This run uses the IHP SG13G2 PDK with a modified .lib file. The gates' delay, capacitance and power values were changed, so the results differ from those of the original IHP SG13G2. The other PDK files (.lef, .gds, wire RC) are unchanged.

## config.mk

```make
export PLATFORM = ihp-sg13g2
export DESIGN_NAME = bcd_seq_ctrl
export DESIGN_NICKNAME = d
export VERILOG_FILES = /design/src/rtl/bcd_seq_ctrl.sv
export SDC_FILE = /design/constraint.sdc
export NUM_CORES = 1
export LEC_CHECK = 0
export BUFFER_PORTS_ARGS = -buffer_cell sg13g2_buf_2
export CORE_MARGIN = 35
export CORE_UTILIZATION = 50
export CTS_CLUSTER_SIZE = 8
export DETAILED_ROUTE_END_ITERATION = 8
export HOLD_SLACK_MARGIN = 0.1
export LIB_FILES = /design/modified/sg13g2_stdcell_typ_1p20V_25C.lib
export PLACE_DENSITY = 0.74
export SKIP_CTS_REPAIR_TIMING = 1
export SYNTH_ARGS = -nofsm -noshare
export SYNTH_HDL_FRONTEND = slang
export SYNTH_SLANG_ARGS = --single-unit
```

## constraint.sdc

```tcl
create_clock -name clk -period 1.4 [get_ports clk]
set_clock_uncertainty 0.2 [all_clocks]
set_input_delay 0.07 -clock clk [delete_from_list [all_inputs] [get_ports clk]]
set_output_delay 0.07 -clock clk [all_outputs]
set_load 0.05 [all_outputs]
```

## src/rtl/bcd_seq_ctrl.sv

```systemverilog
// Sequential binary-to-BCD converter: one double-dabble step per clock, four
// registered digits, overflow saturation above 9999.
//
// state  | meaning
// IDLE   | waiting for start; outputs hold the last result
// CONV   | one add-3/shift step per cycle, WIDTH cycles total
// DONE   | load digit outputs and overflow, pulse done
module bcd_seq_ctrl #(
    parameter int WIDTH = 14
) (
    input  logic             clk,
    input  logic             rst,
    input  logic             start,
    input  logic [WIDTH-1:0] bin,
    output logic             busy,
    output logic             done,
    output logic             overflow,
    output logic [3:0]       thousands,
    output logic [3:0]       hundreds,
    output logic [3:0]       tens,
    output logic [3:0]       ones
);
    localparam int CW = $clog2(WIDTH + 1);

    typedef enum logic [1:0] {S_IDLE, S_CONV, S_DONE} state_t;

    state_t           state_q;
    logic [WIDTH-1:0] sh_q, sh_d;
    logic [15:0]      acc_q, acc_d, acc_adj;
    logic [CW-1:0]    cnt_q;
    logic             ovf_cap_q, ovf_in;
    logic             busy_q, done_q, ovf_q;
    logic [3:0]       d3_q, d2_q, d1_q, d0_q;

    always_comb begin
        acc_adj = acc_q;
        for (int i = 0; i < 4; i++) begin
            if (acc_q[4*i +: 4] >= 4'd5) begin
                acc_adj[4*i +: 4] = acc_q[4*i +: 4] + 4'd3;
            end
        end
        {acc_d, sh_d} = {acc_adj, sh_q} << 1;
        ovf_in = ({{(32-WIDTH){1'b0}}, bin} > 32'd9999);
    end

    always_ff @(posedge clk) begin
        if (rst) begin
            state_q   <= S_IDLE;
            sh_q      <= '0;
            acc_q     <= '0;
            cnt_q     <= '0;
            ovf_cap_q <= 1'b0;
            busy_q    <= 1'b0;
            done_q    <= 1'b0;
            ovf_q     <= 1'b0;
            d3_q      <= '0;
            d2_q      <= '0;
            d1_q      <= '0;
            d0_q      <= '0;
        end else begin
            case (state_q)
                S_IDLE: begin
                    done_q <= 1'b0;
                    busy_q <= 1'b0;
                    if (start) begin
                        sh_q      <= bin;
                        acc_q     <= '0;
                        cnt_q     <= CW'(WIDTH);
                        ovf_cap_q <= ovf_in;
                        busy_q    <= 1'b1;
                        state_q   <= S_CONV;
                    end
                end
                S_CONV: begin
                    acc_q <= acc_d;
                    sh_q  <= sh_d;
                    cnt_q <= cnt_q - CW'(1);
                    if (cnt_q == CW'(1)) begin
                        state_q <= S_DONE;
                    end
                end
                S_DONE: begin
                    // busy stays high through the done cycle and drops in IDLE
                    done_q  <= 1'b1;
                    ovf_q   <= ovf_cap_q;
                    state_q <= S_IDLE;
                    if (ovf_cap_q) begin
                        d3_q <= 4'd9;
                        d2_q <= 4'd9;
                        d1_q <= 4'd9;
                        d0_q <= 4'd9;
                    end else begin
                        d3_q <= acc_q[15:12];
                        d2_q <= acc_q[11:8];
                        d1_q <= acc_q[7:4];
                        d0_q <= acc_q[3:0];
                    end
                end
                default: state_q <= S_IDLE;
            endcase
        end
    end

    assign busy      = busy_q;
    assign done      = done_q;
    assign overflow  = ovf_q;
    assign thousands = d3_q;
    assign hundreds  = d2_q;
    assign tens      = d1_q;
    assign ones      = d0_q;
endmodule

```

## ihp-sg13g2_excerpts/config.mk

```make
# From ihp-sg13g2/config.mk (excerpt)
# A value set with ?= is a default, which the design's own settings replace.
export DONT_USE_CELLS += \
sg13g2_lgcp_1 \
sg13g2_sighold \
sg13g2_slgcp_1 \
sg13g2_dfrbp_2
export IO_PLACER_V ?= Metal2
export IO_PLACER_H ?= Metal3
export MIN_ROUTING_LAYER    ?= Metal2
export MAX_ROUTING_LAYER    ?= Metal5
```

## ihp-sg13g2_excerpts/tech.lef

```lef
# From ihp-sg13g2/lef/sg13g2_tech.lef (excerpt)
LAYER Metal1
  TYPE ROUTING ;
  DIRECTION HORIZONTAL ;
  PITCH 0.42 ;
  WIDTH 0.16 ;
END Metal1
LAYER Metal2
  TYPE ROUTING ;
  DIRECTION VERTICAL ;
  PITCH 0.48 ;
  WIDTH 0.20 ;
END Metal2
LAYER Metal3
  TYPE ROUTING ;
  DIRECTION HORIZONTAL ;
  PITCH 0.42 ;
  WIDTH 0.20 ;
END Metal3
LAYER Metal4
  TYPE ROUTING ;
  DIRECTION VERTICAL ;
  PITCH 0.48 ;
  WIDTH 0.20 ;
END Metal4
LAYER Metal5
  TYPE ROUTING ;
  DIRECTION HORIZONTAL ;
  PITCH 0.42 ;
  WIDTH 0.20 ;
END Metal5
# From ihp-sg13g2/lef/sg13g2_stdcell.lef (excerpt)
SITE CoreSite
  CLASS CORE ;
  SIZE 0.48 BY 3.78 ;
END CoreSite
```

## ihp-sg13g2_excerpts/setRC.tcl

```tcl
# From ihp-sg13g2/setRC.tcl (excerpt)
# Resistance in kohm and capacitance in pF, per um of wire. Final timing uses extracted values instead.
set_layer_rc -layer Metal2 -resistance 2.53519E-03 -capacitance 1.69121E-04
set_layer_rc -layer Metal3 -resistance 1.54329E-03 -capacitance 1.82832E-04
set_layer_rc -layer Metal4 -resistance 6.31424E-04 -capacitance 1.66454E-04
set_layer_rc -layer Metal5 -resistance 6.84051E-04 -capacitance 8.57431E-05
set_wire_rc -signal -resistance 2.07259E-03 -capacitance 1.73072E-04
set_wire_rc -clock -resistance 2.48603E-03 -capacitance 1.44812E-04
```

## ihp-sg13g2_excerpts/modified/cells.lib

```liberty
/* modified .lib: these are not the original PDK's values */
/* Excerpt of the modified library that the flow read. It holds, for a selection of cell families,
   the type with the most instances after synthesis (run 1). It also covers part of the worst setup
   path after synthesis (run 1). Some of that path's arcs have their delay table, with only the
   index points near the path's slews and loads. Of an arc's conditions, only those that set its
   delay on the path are kept. Further tables are examples, with their first few index points only.
   Everything else is left out. */
/* /design/modified/sg13g2_stdcell_typ_1p20V_25C.lib (modified) */
library (sg13g2_stdcell_typ_1p20V_25C) {
  delay_model : table_lookup;
  capacitive_load_unit (1,pf);
  leakage_power_unit : "1pW";
  time_unit : "1ns";
  voltage_unit : "1V";
  nom_voltage : 1.2;
  power_lut_template (POWER_7x7ds1) {
    variable_1 : input_transition_time;
    variable_2 : total_output_net_capacitance;
  }
  lu_table_template (TIMING_DELAY_7x7ds1) {
    variable_1 : input_net_transition;
    variable_2 : total_output_net_capacitance;
  }
  power_lut_template (passive_POWER_7x1ds1) {
    variable_1 : input_transition_time;
  }
  cell (sg13g2_a21oi_1) {
    area : 9.072;
    cell_leakage_power : 170.571;
    pin (Y) {
      direction : "output";
      function : "!((A1*A2)+B1)";
      internal_power () {
        related_pin : "B1";
        rise_power (POWER_7x7ds1) {
          index_1 ("0.0186, 0.0966");
          index_2 ("0.001, 0.0234");
          values ( \
            "0.00191816, 0.00230087", \
            "0.00186732, 0.00208801" \
          );
        }
      }
    }
    pin (A1) {
      direction : "input";
      capacitance : 0.00316462;
    }
    pin (A2) {
      direction : "input";
      capacitance : 0.00320196;
    }
    pin (B1) {
      direction : "input";
      capacitance : 0.0030222;
    }
  }
  cell (sg13g2_a221oi_1) {
    area : 14.5152;
    pin (Y) {
      direction : "output";
      function : "!((A1*A2)+(B1*B2)+C1)";
      timing () {
        related_pin : "A2";
        timing_sense : negative_unate;
        timing_type : combinational;
        when : "(A1 * B1 * !B2 * !C1)";
        cell_rise (TIMING_DELAY_7x7ds1) {
          index_1 ("0.0186, 0.0966");
          index_2 ("0.001, 0.0234");
          values ( \
            "0.0984554, 0.264172", \
            "0.123577, 0.290336" \
          );
        }
      }
    }
    pin (A1) {
      direction : "input";
      capacitance : 0.00311488;
    }
    pin (A2) {
      direction : "input";
      capacitance : 0.00315259;
    }
    pin (B1) {
      direction : "input";
      capacitance : 0.00307076;
    }
    pin (B2) {
      direction : "input";
      capacitance : 0.00317162;
    }
    pin (C1) {
      direction : "input";
      capacitance : 0.0029987;
    }
  }
  cell (sg13g2_buf_1) {
    area : 7.2576;
    cell_leakage_power : 228.356;
    pin (X) {
      direction : "output";
      function : "A";
    }
    pin (A) {
      direction : "input";
      capacitance : 0.00262553;
    }
  }
  cell (sg13g2_buf_8) {
    area : 23.5872;
    pin (X) {
      direction : "output";
      function : "A";
      timing () {
        related_pin : "A";
        timing_sense : positive_unate;
        timing_type : combinational;
        cell_rise (TIMING_DELAY_7x7ds1) {
          index_1 ("0.0186, 0.0966");
          index_2 ("0.001, 0.1872, 0.312");
          values ( \
            "0.0703967, 0.162176, 0.217448", \
            "0.118035, 0.211296, 0.26638" \
          );
        }
      }
    }
    pin (A) {
      direction : "input";
      capacitance : 0.0099363;
    }
  }
  cell (sg13g2_dfrbpq_1) {
    area : 48.9888;
    cell_leakage_power : 648.355;
    pin (Q) {
      direction : "output";
      function : "IQ";
      timing () {
        related_pin : "CLK";
        timing_sense : non_unate;
        timing_type : rising_edge;
        cell_rise (TIMING_DELAY_7x7ds1) {
          index_1 ("0.0186, 0.0966");
          index_2 ("0.001, 0.0234");
          values ( \
            "0.115671, 0.163951", \
            "0.143473, 0.192179" \
          );
        }
      }
    }
    pin (CLK) {
      direction : "input";
      capacitance : 0.00282507;
      internal_power () {
        rise_power (passive_POWER_7x1ds1) {
          index_1 ("0.0186, 0.0966, 0.174");
          values ( \
            "0.0118201, 0.0114067, 0.011435" \
          );
        }
      }
    }
    pin (D) {
      direction : "input";
      capacitance : 0.00144801;
    }
    pin (RESET_B) {
      direction : "input";
      capacitance : 0.00518839;
    }
    ff (IQ,IQN) {
      clear : "RESET_B'";
      clocked_on : "CLK";
      next_state : "D";
    }
  }
  cell (sg13g2_inv_1) {
    area : 5.4432;
    cell_leakage_power : 124.746;
    pin (Y) {
      direction : "output";
      function : "!(A)";
      timing () {
        related_pin : "A";
        timing_sense : negative_unate;
        timing_type : combinational;
        cell_rise (TIMING_DELAY_7x7ds1) {
          index_1 ("0.0186, 0.0966");
          index_2 ("0.001, 0.0234");
          values ( \
            "0.0197421, 0.081501", \
            "0.0382401, 0.122284" \
          );
        }
      }
    }
    pin (A) {
      direction : "input";
      capacitance : 0.00410045;
    }
  }
  cell (sg13g2_mux2_1) {
    area : 18.144;
    cell_leakage_power : 263.583;
    pin (X) {
      direction : "output";
      function : "(!S*A0)+(S*A1)";
      timing () {
        related_pin : "A0";
        timing_sense : positive_unate;
        timing_type : combinational;
        cell_rise (TIMING_DELAY_7x7ds1) {
          index_1 ("0.0186, 0.0966");
          index_2 ("0.001, 0.0234");
          values ( \
            "0.101091, 0.191455", \
            "0.146533, 0.237323" \
          );
        }
      }
    }
    pin (A0) {
      direction : "input";
      capacitance : 0.00375374;
    }
    pin (A1) {
      direction : "input";
      capacitance : 0.00389422;
    }
    pin (S) {
      direction : "input";
      capacitance : 0.00681792;
    }
  }
  cell (sg13g2_nand2_1) {
    area : 7.2576;
    cell_leakage_power : 125.931;
    pin (Y) {
      direction : "output";
      function : "!(A*B)";
      internal_power () {
        related_pin : "B";
        rise_power (POWER_7x7ds1) {
          index_1 ("0.0186, 0.0966");
          index_2 ("0.001, 0.0234, 0.039");
          values ( \
            "0.00191815, 0.00206323, 0.00203896", \
            "0.00176814, 0.00192937, 0.00193448" \
          );
        }
      }
    }
    pin (A) {
      direction : "input";
      capacitance : 0.00320338;
    }
    pin (B) {
      direction : "input";
      capacitance : 0.00330571;
    }
  }
  cell (sg13g2_nand2_2) {
    area : 10.8864;
    pin (Y) {
      direction : "output";
      function : "!(A*B)";
      timing () {
        related_pin : "B";
        timing_sense : negative_unate;
        timing_type : combinational;
        cell_fall (TIMING_DELAY_7x7ds1) {
          index_1 ("0.0186, 0.0966, 0.174");
          index_2 ("0.001, 0.0468, 0.078");
          values ( \
            "0.0409186, 0.162486, 0.243606", \
            "0.0699737, 0.207587, 0.28958", \
            "0.0862861, 0.246078, 0.331786" \
          );
        }
      }
    }
    pin (A) {
      direction : "input";
      capacitance : 0.0062067;
    }
    pin (B) {
      direction : "input";
      capacitance : 0.00634157;
    }
  }
  cell (sg13g2_nor2_1) {
    area : 7.2576;
    cell_leakage_power : 97.0205;
    pin (Y) {
      direction : "output";
      function : "!(A+B)";
      timing () {
        related_pin : "A";
        timing_sense : negative_unate;
        timing_type : combinational;
        cell_rise (TIMING_DELAY_7x7ds1) {
          index_1 ("0.0186, 0.0966");
          index_2 ("0.001, 0.0234, 0.039");
          values ( \
            "0.0289441, 0.119313, 0.18126", \
            "0.0452713, 0.140788, 0.202943" \
          );
        }
      }
    }
    pin (A) {
      direction : "input";
      capacitance : 0.003588;
    }
    pin (B) {
      direction : "input";
      capacitance : 0.00344449;
    }
  }
  cell (sg13g2_o21ai_1) {
    area : 9.072;
    cell_leakage_power : 169.698;
    pin (Y) {
      direction : "output";
      function : "!((A1+A2)*B1)";
      timing () {
        related_pin : "A1";
        timing_sense : negative_unate;
        timing_type : combinational;
        cell_rise (TIMING_DELAY_7x7ds1) {
          index_1 ("0.0186, 0.0966");
          index_2 ("0.001, 0.0234");
          values ( \
            "0.0534732, 0.178902", \
            "0.0762786, 0.204826" \
          );
        }
      }
    }
    pin (A1) {
      direction : "input";
      capacitance : 0.00374242;
    }
    pin (A2) {
      direction : "input";
      capacitance : 0.00370807;
    }
    pin (B1) {
      direction : "input";
      capacitance : 0.00356269;
    }
  }
  cell (sg13g2_or2_1) {
    area : 9.072;
    cell_leakage_power : 164.3;
    pin (X) {
      direction : "output";
      function : "(A+B)";
    }
    pin (A) {
      direction : "input";
      capacitance : 0.00239469;
    }
    pin (B) {
      direction : "input";
      capacitance : 0.00222821;
    }
  }
  cell (sg13g2_or2_2) {
    area : 10.8864;
    pin (X) {
      direction : "output";
      function : "(A+B)";
      timing () {
        related_pin : "A";
        timing_sense : positive_unate;
        timing_type : combinational;
        cell_rise (TIMING_DELAY_7x7ds1) {
          index_1 ("0.0186, 0.0966");
          index_2 ("0.001, 0.0468");
          values ( \
            "0.0659116, 0.136805", \
            "0.107041, 0.178695" \
          );
        }
      }
    }
    pin (A) {
      direction : "input";
      capacitance : 0.00238241;
    }
    pin (B) {
      direction : "input";
      capacitance : 0.00221512;
    }
  }
  cell (sg13g2_tiehi) {
    area : 7.2576;
    cell_leakage_power : 69.0987;
    pin (L_HI) {
      direction : "output";
      function : "1";
    }
  }
  cell (sg13g2_xor2_1) {
    area : 14.5152;
    cell_leakage_power : 360.393;
    pin (X) {
      direction : "output";
      function : "(A^B)";
      timing () {
        related_pin : "A";
        timing_sense : non_unate;
        timing_type : combinational;
        cell_rise (TIMING_DELAY_7x7ds1) {
          index_1 ("0.0186, 0.0966, 0.174");
          index_2 ("0.001, 0.0234");
          values ( \
            "0.062837, 0.204014", \
            "0.0934534, 0.239431", \
            "0.11219, 0.269244" \
          );
        }
      }
    }
    pin (A) {
      direction : "input";
      capacitance : 0.00637725;
    }
    pin (B) {
      direction : "input";
      capacitance : 0.00570053;
    }
  }
}
```

Results with the modified .lib:
# [After elaboration in Yosys (flattened, before gate mapping)]
# Cells that the tools add are included.
[word_totals] output_inout_bits=19 in_bits=17 word_cells=52 regBits=56
[op_classes] muxes=19 magnitude_cmp=5 add_sub_neg=5 eq_ne=5 n_reduce_logical=6
[ops] cell="$mux W4" count=8
[ops] cell="$pmux W16 S2" count=1
[ops] cell="$pmux W14 S2" count=1
[ops] cell="$ge A4 B3 Y1 const B" count=4
[ops] cell="$mux W16" count=1
[ops] cell="$gt A14 B14 Y1 const B" count=1
[ops] cell="$mux W14" count=1
[ops] cell="$add A4 B2 Y4 const B" count=3
[ops] cell="$pmux W4 S2" count=1
[ops] cell="$reduce_and A2 Y1" count=3
[ops] cell="$eq A4 B1 Y1 const B" count=1
[ops] cell="$mux W2" count=2
[ops] cell="$ne A2 B2 Y1 const B" count=2
[ops] cell="$pmux W2 S2" count=1
[ops] cell="$reduce_bool A2 Y1" count=2
[ops] cell="$sub A4 B1 Y4 const B" count=1
[ops] cell="$add A3 B2 Y3 const B" count=1
[ops] cell="$mux W3" count=1
[ops] cell="$eq A2 B1 Y1 const B" count=1
[ops] cell="$eq A2 B2 Y1 const B" count=1
[ops] cell="$logic_not A2 Y1" count=1
[ops] cell="$pmux W1 S2" count=1
[ops] cell="$mux W1" count=1

# [Longest topological paths before layout]
# Gate-level depths: netlist (run 1).
[depth] ltp_word=3 ltp_mapped=6

# [Worst setup path before layout (run 1)]
# OpenSTA, ideal clock, no wires.
[synth_timing] path_type="register to register" start="register state_q[0]" end="register cnt_q[1]" required_ns=1.101 period_less_slack_ns=1.056 path_stages_with_launch=6 arrival_ns=0.757 n_path_buf=2 setup_slack_ns=0.344 cell_sequence="dfrbpq_1 > buf_8 > or2_2 > nand2_2 > buf_4 > a221oi_1"
[synth_between] elab_chain_len=3 word_cells_on_any_way=6 classes_between="eq/ne (2); mux (1); reduce/logical (3)"
[synth_rtl] item="from (decl)" line="27" source="state_t state_q;"
[synth_rtl] item="from (signal assigned)" line="48" source="state_q <= S_IDLE;"
[synth_rtl] item="from (signal assigned)" line="71" source="state_q <= S_CONV;"
[synth_rtl] item="from (signal assigned)" line="79" source="state_q <= S_DONE;"
[synth_rtl] item="$eq A2 B1 Y1 / $logic_not A2 Y1 (equally long branches)" line="61" source="case (state_q)"
[synth_rtl] item="$reduce_bool A2 Y1 (no line) / $ne A2 B2 Y1 (equally long branches)"
[synth_rtl] item="$reduce_and A2 Y1 (no line)"
[synth_rtl] item="to (signal assigned)" line="68" source="cnt_q <= CW'(WIDTH);"
[synth_rtl] item="to (signal assigned)" line="77" source="cnt_q <= cnt_q - CW'(1);"
[synth_rtl] item="to (decl)" line="30" source="logic [CW-1:0] cnt_q;"
# Parallel ways exist; a longest one is shown, timed or not.
# A chain may end at the register's enable or synchronous reset.

# [Final worst setup path (run 1)]
[layout_timing] start="input start" end="register sh_q[11]"
[layout_between] elab_chain_len=2
[layout_rtl] item="from (decl)" line="13" source="input logic start,"
[layout_rtl] item="$ne A2 B2 Y1 (no line)"
[layout_rtl] item="$reduce_and A2 Y1 (no line)"
[layout_rtl] item="to (signal assigned)" line="66" source="sh_q <= bin;"
[layout_rtl] item="to (decl)" line="28" source="logic [WIDTH-1:0] sh_q, sh_d;"
# No other way between the ends.

# [Use of the excerpt's cells after synthesis (run 1)]
[synth_cell_usage] cell_type="dfrbpq_1" count=56 total_area_um2=2743.4
[synth_cell_usage] cell_type="a21oi_1" count=39 total_area_um2=353.8
[synth_cell_usage] cell_type="nand2_1" count=39 total_area_um2=283.0
[synth_cell_usage] cell_type="nor2_1" count=29 total_area_um2=210.5
[synth_cell_usage] cell_type="o21ai_1" count=22 total_area_um2=199.6
[synth_cell_usage] cell_type="inv_1" count=16 total_area_um2=87.1
[synth_cell_usage] cell_type="a221oi_1" count=14 total_area_um2=203.2
[synth_cell_usage] cell_type="buf_1" count=6 total_area_um2=43.5
[synth_cell_usage] cell_type="buf_8" count=4 total_area_um2=94.3
[synth_cell_usage] cell_type="or2_1" count=4 total_area_um2=36.3
[synth_cell_usage] cell_type="xor2_1" count=3 total_area_um2=43.5
[synth_cell_usage] cell_type="nand2_2" count=3 total_area_um2=32.7
[synth_cell_usage] cell_type="mux2_1" count=2 total_area_um2=36.3
[synth_cell_usage] cell_type="or2_2" count=1 total_area_um2=10.9
[synth_cell_usage] cell_type="tiehi" count=1 total_area_um2=7.3
[synth_cell_usage] cell_type="other types (13)" count=63 total_area_um2=660.2
[synth_cell_usage] cell_type="all cells" count=302 total_area_um2=5045.6

# [Worst setup path after synthesis (run 1), arc by arc]
# OpenSTA, ideal clock, no wires.
[synth_launch] path_type="register to register" launch_clk_at_ns=0.0000
[synth_arcs] cell_type="dfrbpq_1" pins="CLK to Q" edges="rise to rise" input_slew_ns=0.0000 output_load_pF=0.0101 cell_delay_ns=0.1286
[synth_arcs] cell_type="buf_8" pins="A to X" edges="rise to rise" input_slew_ns=0.0386 output_load_pF=0.0522 cell_delay_ns=0.1079
[synth_arcs] cell_type="or2_2" pins="A to X" edges="rise to rise" input_slew_ns=0.0502 output_load_pF=0.0131 cell_delay_ns=0.1014
[synth_arcs] cell_type="nand2_2" pins="B to Y" edges="rise to fall" input_slew_ns=0.0410 output_load_pF=0.0325 cell_delay_ns=0.1360
[synth_arcs] cell_type="buf_4" pins="A to X" edges="fall to fall" input_slew_ns=0.1391 output_load_pF=0.0315 cell_delay_ns=0.1704
[synth_arcs] cell_type="a221oi_1" pins="A2 to Y" edges="fall to rise" input_slew_ns=0.0535 output_load_pF=0.0014 cell_delay_ns=0.1130
[synth_capture] arrival_ns=0.7574 required_ns=1.1014 setup_slack_ns=0.3440

Results with the modified .lib:
==> results by group, run 1 <==
Setup path
  – Highest-delay cell along the critical path: dlygate4sd3_1
  – Class of the most critical setup path: in -> reg
  – Setup crit end kind: register
  – CP cell instances: dlygate4sd3_1 -> buf_2 -> or2_2 -> nand2_2 -> buf_1 -> a21oi_1 -> a221oi_1
  – Crit-path max cell delay: 0.46 ns
  – Startpoint Class: primary input
  – Reg2Reg Setup Slack: 0.06 ns
  – Required time of the critical path: 1.41 ns
  – Peak fanout along the critical path: 8
  – Worst setup path start: start
  – CP Data Arrival Time: 1.37 ns
  – Worst r2r src: state_q[0]

Global routing
  – Total gr overflow: 0
  – Largest net degree at the start of global routing: 9
  – Gr usage total: 0.0440
  – First-pass GRT wire length: 14500 um
  – Vias in the first global route: 2321
  – Initial antenna violation count: 0

Floorplanning
  – Rows: 25
  – Die Span X: 170 um
  – Die ar.: 29100 sq um
  – Initial core utilization: 0.532
  – Tapcell count: 0
  – Core area: 9480 sq um
  – Vert. Die Dim: ~170 um
  – Ports: 36

STA
  – Period utilization: 0.966
  – Setup violations, final: 0
  – Rel. slew slack: 0.918
  – Slew Limit Fails: 0
  – Achievable Freq: 0.740 GHz
  – Final Hold Viols: 0
  – Max-fanout violation count: 0
  – Final WS setup: 0.0480 ns
  – Worst-margin pin slew: approximately 0.21 ns
  – Post-route minimum period: 1.35 ns

Finish
  – Final net count: between 400 and 500
  – Synth-to-Final Area Change: 35.4%
  – Most frequent cells in the layout: dlygate4sd3_1, dfrbpq_1, tiehi
  – Commonest non-fill, non-tap cell in the layout: dlygate4sd3_1
  – Fraction of layout cells with a size suffix above 1: 0.115
  – Diode count: 0
  – Final cell count without fillers: 471

Detailed routing
  – Via count: about 2600
  – Starting DRT DRC Count: about 180
  – Top Metal Used: Metal4
  – DRT Pass-1 Iters: 4
  – Routed wire length: just over 10000 um
  – Metal3 Routed Length: 4330 um
  – WL Metal4: 345 um
  – Wl on Metal2: ~5700 um
  – Avg WL per Cell: 22.1 um
  – Drc violations: 0
  – Final ANT Viol Nets: 0
  – Via/cell ratio: 5.53

Clock network
  – H-tree levels: 3
  – CTS tree: built
  – Root buf cell: buf_4
  – Cts bufs inserted: 9
  – Clock slew at reported path FFs: 0.06 ns
  – Skew-Pair Late Insertion Delay: between 0.3 and 0.4 ns
  – Clk buf depth: 2
  – CTS Sinks: 56

Synth
  – Yosys warning total: 1
  – Post-Syn Area: between 5000 and 6000 sq um
  – Post-synth cell types: 28
  – Mapped Cells: between 300 and 400
  – Syn Area/Cell: between 15 and 20 sq um
  – Sequential area share after synthesis: 0.544
  – Synth Register Bits: 56

Placement
  – Hpwl dp: approximately 7300 um
  – Cells after DPL: between 400 and 500
  – Placer congestion estimate: between 0.5 and 0.6
  – Setup Slack @ Placement: 0.203 ns
  – I/O Buffers: 35

Pwr
  – Power Dens Cells: 466 nW/um^2
  – Static Leak: 292 nW
  – Max IR drop VDD: between 4 and 5 mV

Hold path
  – Beginning of the worst hold path: sh_q[11]
  – Hold Path Class: reg -> reg

Outcome
  – Status: complete, no violations

Job
  – Max_cap viols: 0
==> critical path, delay by kind of cell <==
| kind | cells | cell delay (ns) |
|---|---|---|
| buffers and inverters | 3 | 0.84 |
| AOI/OAI and AO/OA | 2 | 0.19 |
| and+or+nand+nor | 2 | 0.27 |
==> per-stage QoR <==
| step | instance area [sq um] | TNS [ns] | util | power (mW) | hold slack [ns] |
|---|---|---|---|---|---|
| finish | 6830 | 0 | 0.721 | 3.19 | 0.0766 |
| global route | 6830 | -0.00452 | 0.721 | 3.30 | 0.101 |
| CTS | 5880 | 0 | 0.621 | 3.13 | -0.279 |
| detailed placement | 5750 | 0 | 0.607 | 2.64 | 0.0167 |
| global placement | 5750 | 0 | 0.607 | 2.63 | 0.0144 |
| floorplan | 5450 | 0 | - | 2.59 | -0.0306 |
==> path summary, 6_finish.rpt <==
check | to | cells after the start
setup / recovery | sh_q[11] | 7
hold / removal | sh_q[12] | 2
setup reg to reg | busy | 4
hold reg to reg | sh_q[12] | 2
==> where the power goes <==
group	internal (mW)	switching (mW)	total, mW
logic	0.129	0.153	0.283
registers	2.37	0.0289	2.40
clock network	0.179	0.326	0.506
total	2.68	0.509	3.19
==> logic make-up (layout without fill, tap and decap cells) <==
logic type / after synthesis / count (layout) / share of synthesized area
mux: 2 / 2 / 0.00719
simple gates: 124 / 124 / 0.209
buf+inv: 34 / 148 / 0.0647
flops: 56 / 56 / 0.544
xor+xnor: 3 / 3 / 0.00863
compound gates: 82 / 82 / 0.165
other cells: 1 / 56 / 0.00144
==> per-layer routing <==
layer | GRT usage | vias to the layer above
Metal1 | - | 1386
Metal2 | 0.112 | 1153
Metal3 | 0.0684 | 65
Metal4 | 0 | 0
Metal5 | 0 | -
==> cell usage after synthesis <==
cell,n,share of area
inv_1,16,0.017
nor4_1,4,0.0086
nor2_2,2,0.0043
a21oi_1,39,0.070
nand2_2,3,0.0065
buf_2,2,0.0036
tiehi,1,0.0014
or2_1,4,0.0072
nand3b_1,8,0.020
nor2_1,29,0.042
or2_2,1,0.0022
buf_4,5,0.014
buf_8,4,0.019
nand2b_2,1,0.0029
inv_4,1,0.0022
xor2_1,3,0.0086
a22oi_1,7,0.015
nor2b_1,1,0.0018
o21ai_1,22,0.040
a221oi_1,14,0.040
nand2b_1,1,0.0018
nand3_1,7,0.013
mux2_1,2,0.0072
nand2_1,39,0.056
nand4_1,1,0.0022
nor3_1,23,0.041
buf_1,6,0.0086
dfrbpq_1,56,0.54
==> final cells by class <==
class | count | area [sq um]
tie | 56 | 406
clock buffer | 9 | 131
fill | 433 | 2650
multi-input combinational | 211 | 1970
inverter | 17 | 98.0
timing repair buffer | 122 | 1480
sequential | 56 | 2740
==> state kept, by name (all words and copies together) (netlist names) <==
| signal | cells |
|---|---|
| cnt_q | 4 |
| tens | 4 |
| acc_q | 16 |
| state_q | 2 |
| thousands | 4 |
| sh_q | 14 |
| hundreds | 4 |
| overflow | 1 |
| ovf_cap_q | 1 |
| ones | 4 |
| busy | 1 |
| done | 1 |
(Power assumes the default switching activity.)
==> run 2, diff against run 1 <==
--- a/config.mk
+++ b/config.mk
@@ -5,14 +5,16 @@
 export SDC_FILE = /design/constraint.sdc
 export NUM_CORES = 1
 export LEC_CHECK = 0
+export ABC_CLOCK_PERIOD_IN_PS = 1400
 export BUFFER_PORTS_ARGS = -buffer_cell sg13g2_buf_2
 export CORE_MARGIN = 35
-export CORE_UTILIZATION = 50
+export CORE_UTILIZATION = 58
 export CTS_CLUSTER_SIZE = 8
 export DETAILED_ROUTE_END_ITERATION = 8
 export HOLD_SLACK_MARGIN = 0.1
 export LIB_FILES = /design/modified/sg13g2_stdcell_typ_1p20V_25C.lib
-export PLACE_DENSITY = 0.74
+export PLACE_DENSITY = 0.84
+export REMOVE_ABC_BUFFERS = 1
 export SKIP_CTS_REPAIR_TIMING = 1
 export SYNTH_ARGS = -nofsm -noshare
 export SYNTH_HDL_FRONTEND = slang
Results with the modified .lib:
==> run 2 against run 1 <==
Net effect: the flow now finishes with violations (negative hold slack); combinational power barely moved; critical path depth shrank 3; flip-flop and latch count stayed put; fmax rose by 2.7%; largest cell class unchanged.
==> results by group, run 2 (synthesis results as in run 1) <==
Detailed routing
  – DRT Pass-1 Iters: 4 (unchanged)
  – Via/cell ratio: 5.82 (was 5.53)
  – Wl on Metal2: 6100 um (was 5720 um)
  – Starting DRT DRC Count: 234 (was 176)
  – Drc violations: 0 (unchanged)
  – WL Metal4: 594 um (was 345 um)
  – Final ANT Viol Nets: 0 (unchanged)
  – Avg WL per Cell: 23.8 um (was 22.1 um)
  – Via count: 2687 (was 2604)
  – Routed wire length: 11000 um (was 10400 um)
  – Metal3 Routed Length: 4280 um (was 4330 um)

STA
  – Final Hold Viols: 4 (was 0)
  – Post-route minimum period: 1.32 ns (was 1.35 ns)
  – Setup TNS: 0 ns (unchanged)
  – RSZ-0062 raised after global routing: false
  – Slew Limit Fails: 0 (unchanged)
  – Worst hold slack: -0.178 ns (was 0.0766 ns)
  – Rel. slew slack: 0.912 (was 0.918)
  – Achievable Freq: 0.759 GHz (was 0.740 GHz)
  – Period utilization: 0.941 (was 0.966)
  – Worst-margin pin slew: 0.220 ns (was 0.207 ns)
  – Max-fanout violation count: 0 (unchanged)
  – Setup violations, final: 0 (unchanged)

Setup path
  – Startpoint Class: register (was primary input)
  – Crit-path max cell delay: 0.50 ns (was 0.46 ns)
  – CP Data Arrival Time: 1.35 ns (was 1.37 ns)
  – Setup crit end kind: register (unchanged)
  – CP cell instances: or2_2 -> a21oi_1 -> dlygate4sd3_1 -> nor3_1 (was dlygate4sd3_1 -> buf_2 -> or2_2 -> nand2_2 -> buf_1 -> a21oi_1 -> a221oi_1)
  – Highest-delay cell along the critical path: dlygate4sd3_1 (unchanged)
  – Worst reg2reg path depth: 4 (unchanged)
  – Peak fanout along the critical path: 7 (was 8)
  – Required time of the critical path: 1.43 ns (was 1.41 ns)
  – Class of the most critical setup path: reg -> reg (was in -> reg)

Clock network
  – Skew-Pair Late Insertion Delay: 0.33 ns (was 0.32 ns)
  – CTS Sinks: 56 (unchanged)
  – CTS tree: built (unchanged)
  – Clock slew at reported path FFs: 0.07 ns (was 0.06 ns)
  – H-tree levels: 3 (unchanged)
  – Cts bufs inserted: 9 (unchanged)
  – Clk buf depth: 2 (unchanged)
  – Root buf cell: buf_4 (unchanged)

Floorplanning
  – Vert. Die Dim: 163 um (was 170 um)
  – Initial core utilization: 0.623 (was 0.532)
  – Rows: 23 (was 25)
  – Core area: 8100 sq um (was 9480 sq um)
  – Tapcell count: 0 (unchanged)
  – Die Span X: 163 um (was 170 um)
  – Die ar.: 26700 sq um (was 29100 sq um)
  – Ports: 36 (unchanged)

Outcome
  – Failing checks: negative hold slack
  – Status: finished with violations (was complete, no violations)

Finish
  – Fraction of layout cells with a size suffix above 1: 0.119 (was 0.115)
  – Diode count: 0 (unchanged)
  – Final net count: 481 (was 490)
  – Biggest register: acc_q (unchanged)
  – Final cell count without fillers: 462 (was 471)
  – Most frequent cells in the layout: dfrbpq_1, tiehi, dlygate4sd3_1 (was dlygate4sd3_1, dfrbpq_1, tiehi)
  – Largest registers: acc_q: 16 flops, sh_q: 14 flops (unchanged)
  – Synth-to-Final Area Change: 32.7% (was 35.4%)
  – Max FFs per register: 16 (unchanged)

Global routing
  – Total gr overflow: 0 (unchanged)
  – Initial antenna violation count: 0 (unchanged)
  – Gr usage total: 0.0482 (was 0.0440)
  – First-pass GRT wire length: 14700 um (was 14500 um)
  – Vias in the first global route: 2351 (was 2321)
  – Largest net degree at the start of global routing: 9 (unchanged)

Job
  – Max_cap viols: 0 (unchanged)

Hold path
  – Hold Path Class: in -> reg (was reg -> reg)
  – Hold path cells: 3 (was 2)

Pwr
  – Power Dens Cells: 477 nW/um^2 (was 466 nW/um^2)
  – Design Power: 3.20 mW (was 3.19 mW)
  – Max IR drop VDD: 4.44 mV (was 4.90 mV)
  – Static Leak: 195 nW (was 292 nW)

Placement
  – Hpwl dp: 7500 um (was 7340 um)
  – I/O Buffers: 35 (unchanged)
  – Placer congestion estimate: 0.497 (was 0.518)
  – Cells after DPL: 403 (was 404)
## run 2: layout make-up
| class | instances | area (sq um) |
|---|---|---|
| inverters | 17 | 98.0 |
| clock buffers | 9 | 131 |
| fillers | 324 | 1400 |
| flip-flops and latches | 56 | 2740 |
| multi-input cells | 211 | 1970 |
| repair buffers | 113 | 1350 |
| tie cells | 56 | 406 |
## run 2: power by group
| group | switching (mW) | internal, mW |
|---|---|---|
| registers | 0.0300 | 2.37 |
| clock network | 0.338 | 0.180 |
| logic | 0.163 | 0.119 |
## run 2: final timing paths
path	startpoint	end	slack (ns)
worst max-delay path	state_q[0]	sh_q[6]	0.08
worst min-delay path	start	ovf_cap_q	-0.18
worst max register to register	state_q[0]	sh_q[6]	0.08
worst min register to register	busy	busy	0.04
## run 2: through the flow
step / area [sq um] / hold slack [ns] / setup slack (ns) / utilization
6_report: 6700 / -0.178 / 0.0831 / 0.827
2_1_floorplan: 5220 / -0.0905 / 0.226 / -
4_1_cts: 5880 / -0.265 / 0.173 / 0.726
3_5_place_dp: 5750 / 0.0180 / 0.204 / 0.710
3_3_place_gp: 5750 / 0.0114 / 0.272 / 0.710
5_1_grt: 6700 / -0.182 / 0.0530 / 0.827
## run 2: critical path, delay by kind of cell, from the launching register on
kind / cells / cell delay (ns)
and+or+nand+nor: 2 / 0.22
buffers and inverters: 1 / 0.50
AOI/OAI and AO/OA: 1 / 0.05
DFF: 1 / 0.24
## run 2: routing by layer
layer	GRT usage	share of wire	vias up
Metal1	-	-	1373
Metal2	0.125	0.56	1211
Metal3	0.0722	0.39	101
Metal4	0.00168	0.054	2
Metal5	0	0.00018	-
==> run 3, diff against run 2 <==
--- a/config.mk
+++ b/config.mk
@@ -8,14 +8,14 @@
 export ABC_CLOCK_PERIOD_IN_PS = 1400
 export BUFFER_PORTS_ARGS = -buffer_cell sg13g2_buf_2
 export CORE_MARGIN = 35
-export CORE_UTILIZATION = 58
+export CORE_UTILIZATION = 45
 export CTS_CLUSTER_SIZE = 8
 export DETAILED_ROUTE_END_ITERATION = 8
 export HOLD_SLACK_MARGIN = 0.1
 export LIB_FILES = /design/modified/sg13g2_stdcell_typ_1p20V_25C.lib
-export PLACE_DENSITY = 0.84
+export PLACE_DENSITY = 0.68
 export REMOVE_ABC_BUFFERS = 1
-export SKIP_CTS_REPAIR_TIMING = 1
+export SKIP_LAST_GASP = 1
 export SYNTH_ARGS = -nofsm -noshare
 export SYNTH_HDL_FRONTEND = slang
 export SYNTH_SLANG_ARGS = --single-unit
Results with the modified .lib:
==> run 3 against run 2 <==
Net effect: the run now ends clean; flip-flop and latch count unchanged; final cell count is 3.7% higher; via count shrank 0.52%; global-route usage fell by 0.24 points; critical path depth grew 3; first-iteration DRC count shrank 50%; final area up 4.6%; clock power is 2% lower; non-clock buffer count grew 17; largest power group unchanged; highest routed layer is now Metal4.
==> results by group, run 3 (synthesis results as in run 1) <==
Outcome
  – Status: complete, no violations (was finished with violations)

Floorplanning
  – Initial core utilization: 0.468 (was 0.623)
  – Rows: 27 (was 23)
  – Core area: 10800 sq um (was 8100 sq um)
  – Die Span X: 176 um (was 163 um)
  – Ports: 36 (unchanged)
  – Die ar.: 30900 sq um (was 26700 sq um)
  – Vert. Die Dim: 176 um (was 163 um)
  – Tapcell count: 0 (unchanged)

Finish
  – Max FFs per register: 16 (unchanged)
  – Biggest register: acc_q (unchanged)
  – Largest registers: acc_q: 16 flops, sh_q: 14 flops (unchanged)
  – Most frequent cells in the layout: dlygate4sd3_1, dfrbpq_1, tiehi (was dfrbpq_1, tiehi, dlygate4sd3_1)
  – Synth-to-Final Area Change: 38.8% (was 32.7%)
  – Diode count: 0 (unchanged)
  – Fraction of layout cells with a size suffix above 1: 0.125 (was 0.119)
  – Filler Cell Count: 568 (was 324)
  – Post-Route Utilization: 0.650 (was 0.827)
  – Final net count: 498 (was 481)
  – Final cell count without fillers: 479 (was 462)
  – Commonest non-fill, non-tap cell in the layout: dlygate4sd3_1

STA
  – RSZ-0062 raised after global routing: false (unchanged)
  – Final WS setup: 0.0854 ns (was 0.0831 ns)
  – Post-route minimum period: 1.31 ns (was 1.32 ns)
  – Worst-margin pin slew: 0.231 ns (was 0.220 ns)
  – Worst hold slack: 0.0973 ns (was -0.178 ns)
  – Setup violations, final: 0 (unchanged)
  – Max-fanout violation count: 0 (unchanged)
  – Rel. slew slack: 0.908 (was 0.912)
  – Final Hold Viols: 0 (was 4)
  – Setup TNS: 0 ns (unchanged)
  – Achievable Freq: 0.761 GHz (was 0.759 GHz)
  – Period utilization: 0.939 (was 0.941)
  – Slew Limit Fails: 0 (unchanged)

Placement
  – Setup Slack @ Placement: 0.191 ns (was 0.204 ns)
  – Cells after DPL: 402 (was 403)
  – I/O Buffers: 35 (unchanged)
  – Placer congestion estimate: 0.492 (was 0.497)
  – Hpwl dp: 7330 um (was 7500 um)

Clock network
  – Clock slew at reported path FFs: 0.06 ns (was 0.07 ns)
  – H-tree levels: 3 (unchanged)
  – Skew-Pair Late Insertion Delay: 0.31 ns (was 0.33 ns)
  – Clk buf depth: 2 (unchanged)
  – CTS Sinks: 56 (unchanged)
  – CTS tree: built (unchanged)
  – Cts bufs inserted: 9 (unchanged)
  – Root buf cell: buf_4 (unchanged)

Detailed routing
  – Via/cell ratio: 5.58 (was 5.82)
  – Via count: 2673 (was 2687)
  – Final ANT Viol Nets: 0 (unchanged)
  – Drc violations: 0 (unchanged)
  – Starting DRT DRC Count: 116 (was 234)
  – Avg WL per Cell: 21.8 um (was 23.8 um)
  – DRT Pass-1 Iters: 4 (unchanged)
  – Routed wire length: 10500 um (was 11000 um)

Setup path
  – Class of the most critical setup path: in -> reg (was reg -> reg)
  – CP Data Arrival Time: 1.32 ns (was 1.35 ns)
  – Peak fanout along the critical path: 8 (was 7)
  – Startpoint Class: primary input (was register)
  – Setup crit end kind: register (unchanged)
  – Required time of the critical path: 1.40 ns (was 1.43 ns)

Global routing
  – Total gr overflow: 0 (unchanged)
  – GR Layer Usage Metal3: 0.0661 (was 0.0722)
  – First-pass GRT wire length: 16600 um (was 14700 um)
  – Gr usage total: 0.0458 (was 0.0482)
  – GR Layer Usage Metal4: 0 (was 0.00168)
  – Vias in the first global route: 2599 (was 2351)
  – Initial antenna violation count: 0 (unchanged)
  – Metal2 Use GR: 0.123 (was 0.125)
  – Layer with the highest usage: Metal2 (unchanged)
  – Largest net degree at the start of global routing: 9 (unchanged)

Hold path
  – Hold Path Class: reg -> reg (was in -> reg)

Pwr
  – Static Leak: 372 nW (was 195 nW)
  – Power Dens Cells: 456 nW/um^2 (was 477 nW/um^2)
  – Max IR drop VDD: 5.64 mV (was 4.44 mV)

Job
  – Max_cap viols: 0 (unchanged)
[run 3: changes by cell type in the layout (fill, tap and decap cells not counted), sizes merged]
cell         change
buf              -1
dlygate4sd3     +18
[run 3: per-layer routing]
| layer | share of wire | routed length [um] | vias up |
|---|---|---|---|
| Metal1 | - | - | 1404 |
| Metal5 | 0 | 0 | - |
| Metal2 | 0.56 | 5900 | 1200 |
| Metal4 | 0.026 | 270 | 0 |
| Metal3 | 0.41 | 4280 | 69 |
[run 3: report_power, final]
part / switching [mW] / total (mW) / internal [mW]
Sequential: 0.0243 / 2.39 / 2.37
Combinational: 0.160 / 0.291 / 0.131
Clock: 0.330 / 0.510 / 0.180
[run 3: path summary, 6_finish.rpt]
check,from,endpoint,slack [ns],depth (start not counted)
setup / recovery,start,sh_q[10],0.09,7
hold reg to reg,acc_q[15],acc_q[14],0.1,2
hold / removal,acc_q[15],acc_q[14],0.1,2
setup reg to reg,cnt_q[1],cnt_q[1],0.13,5
[run 3: what timing repair did]
item	in CTS	in global routing
resized for setup	0	3
endpoints found under the setup margin	0	3
hold endpoints to repair	52	0
setup buffers	0	0
hold buffers	68	0
[run 3: layout make-up]
class	count	area (sq um)	share of cell area
repair buffers	130	1650	0.236
inverters	17	98.0	0.0140
multi-input cells	211	1970	0.281
clock buffers	9	131	0.0187
flip-flops and latches	56	2740	0.392
tie cells	56	406	0.0580
[run 3: critical path, stage by stage]
cell           delay (ns)
dlygate4sd3_1        0.46
buf_2                0.16
or2_2                0.17
nand2_2              0.10
buf_2                0.18
a21oi_1              0.05
a221oi_1             0.13
[run 3: per-stage QoR]
stage | total power [mW] | area [sq um]
after floorplan | 2.56 | 5220
final | 3.19 | 7000
after global placement | 2.64 | 5760
after global routing | 3.29 | 7000
after CTS | 3.20 | 7000
after detailed placement | 2.64 | 5760
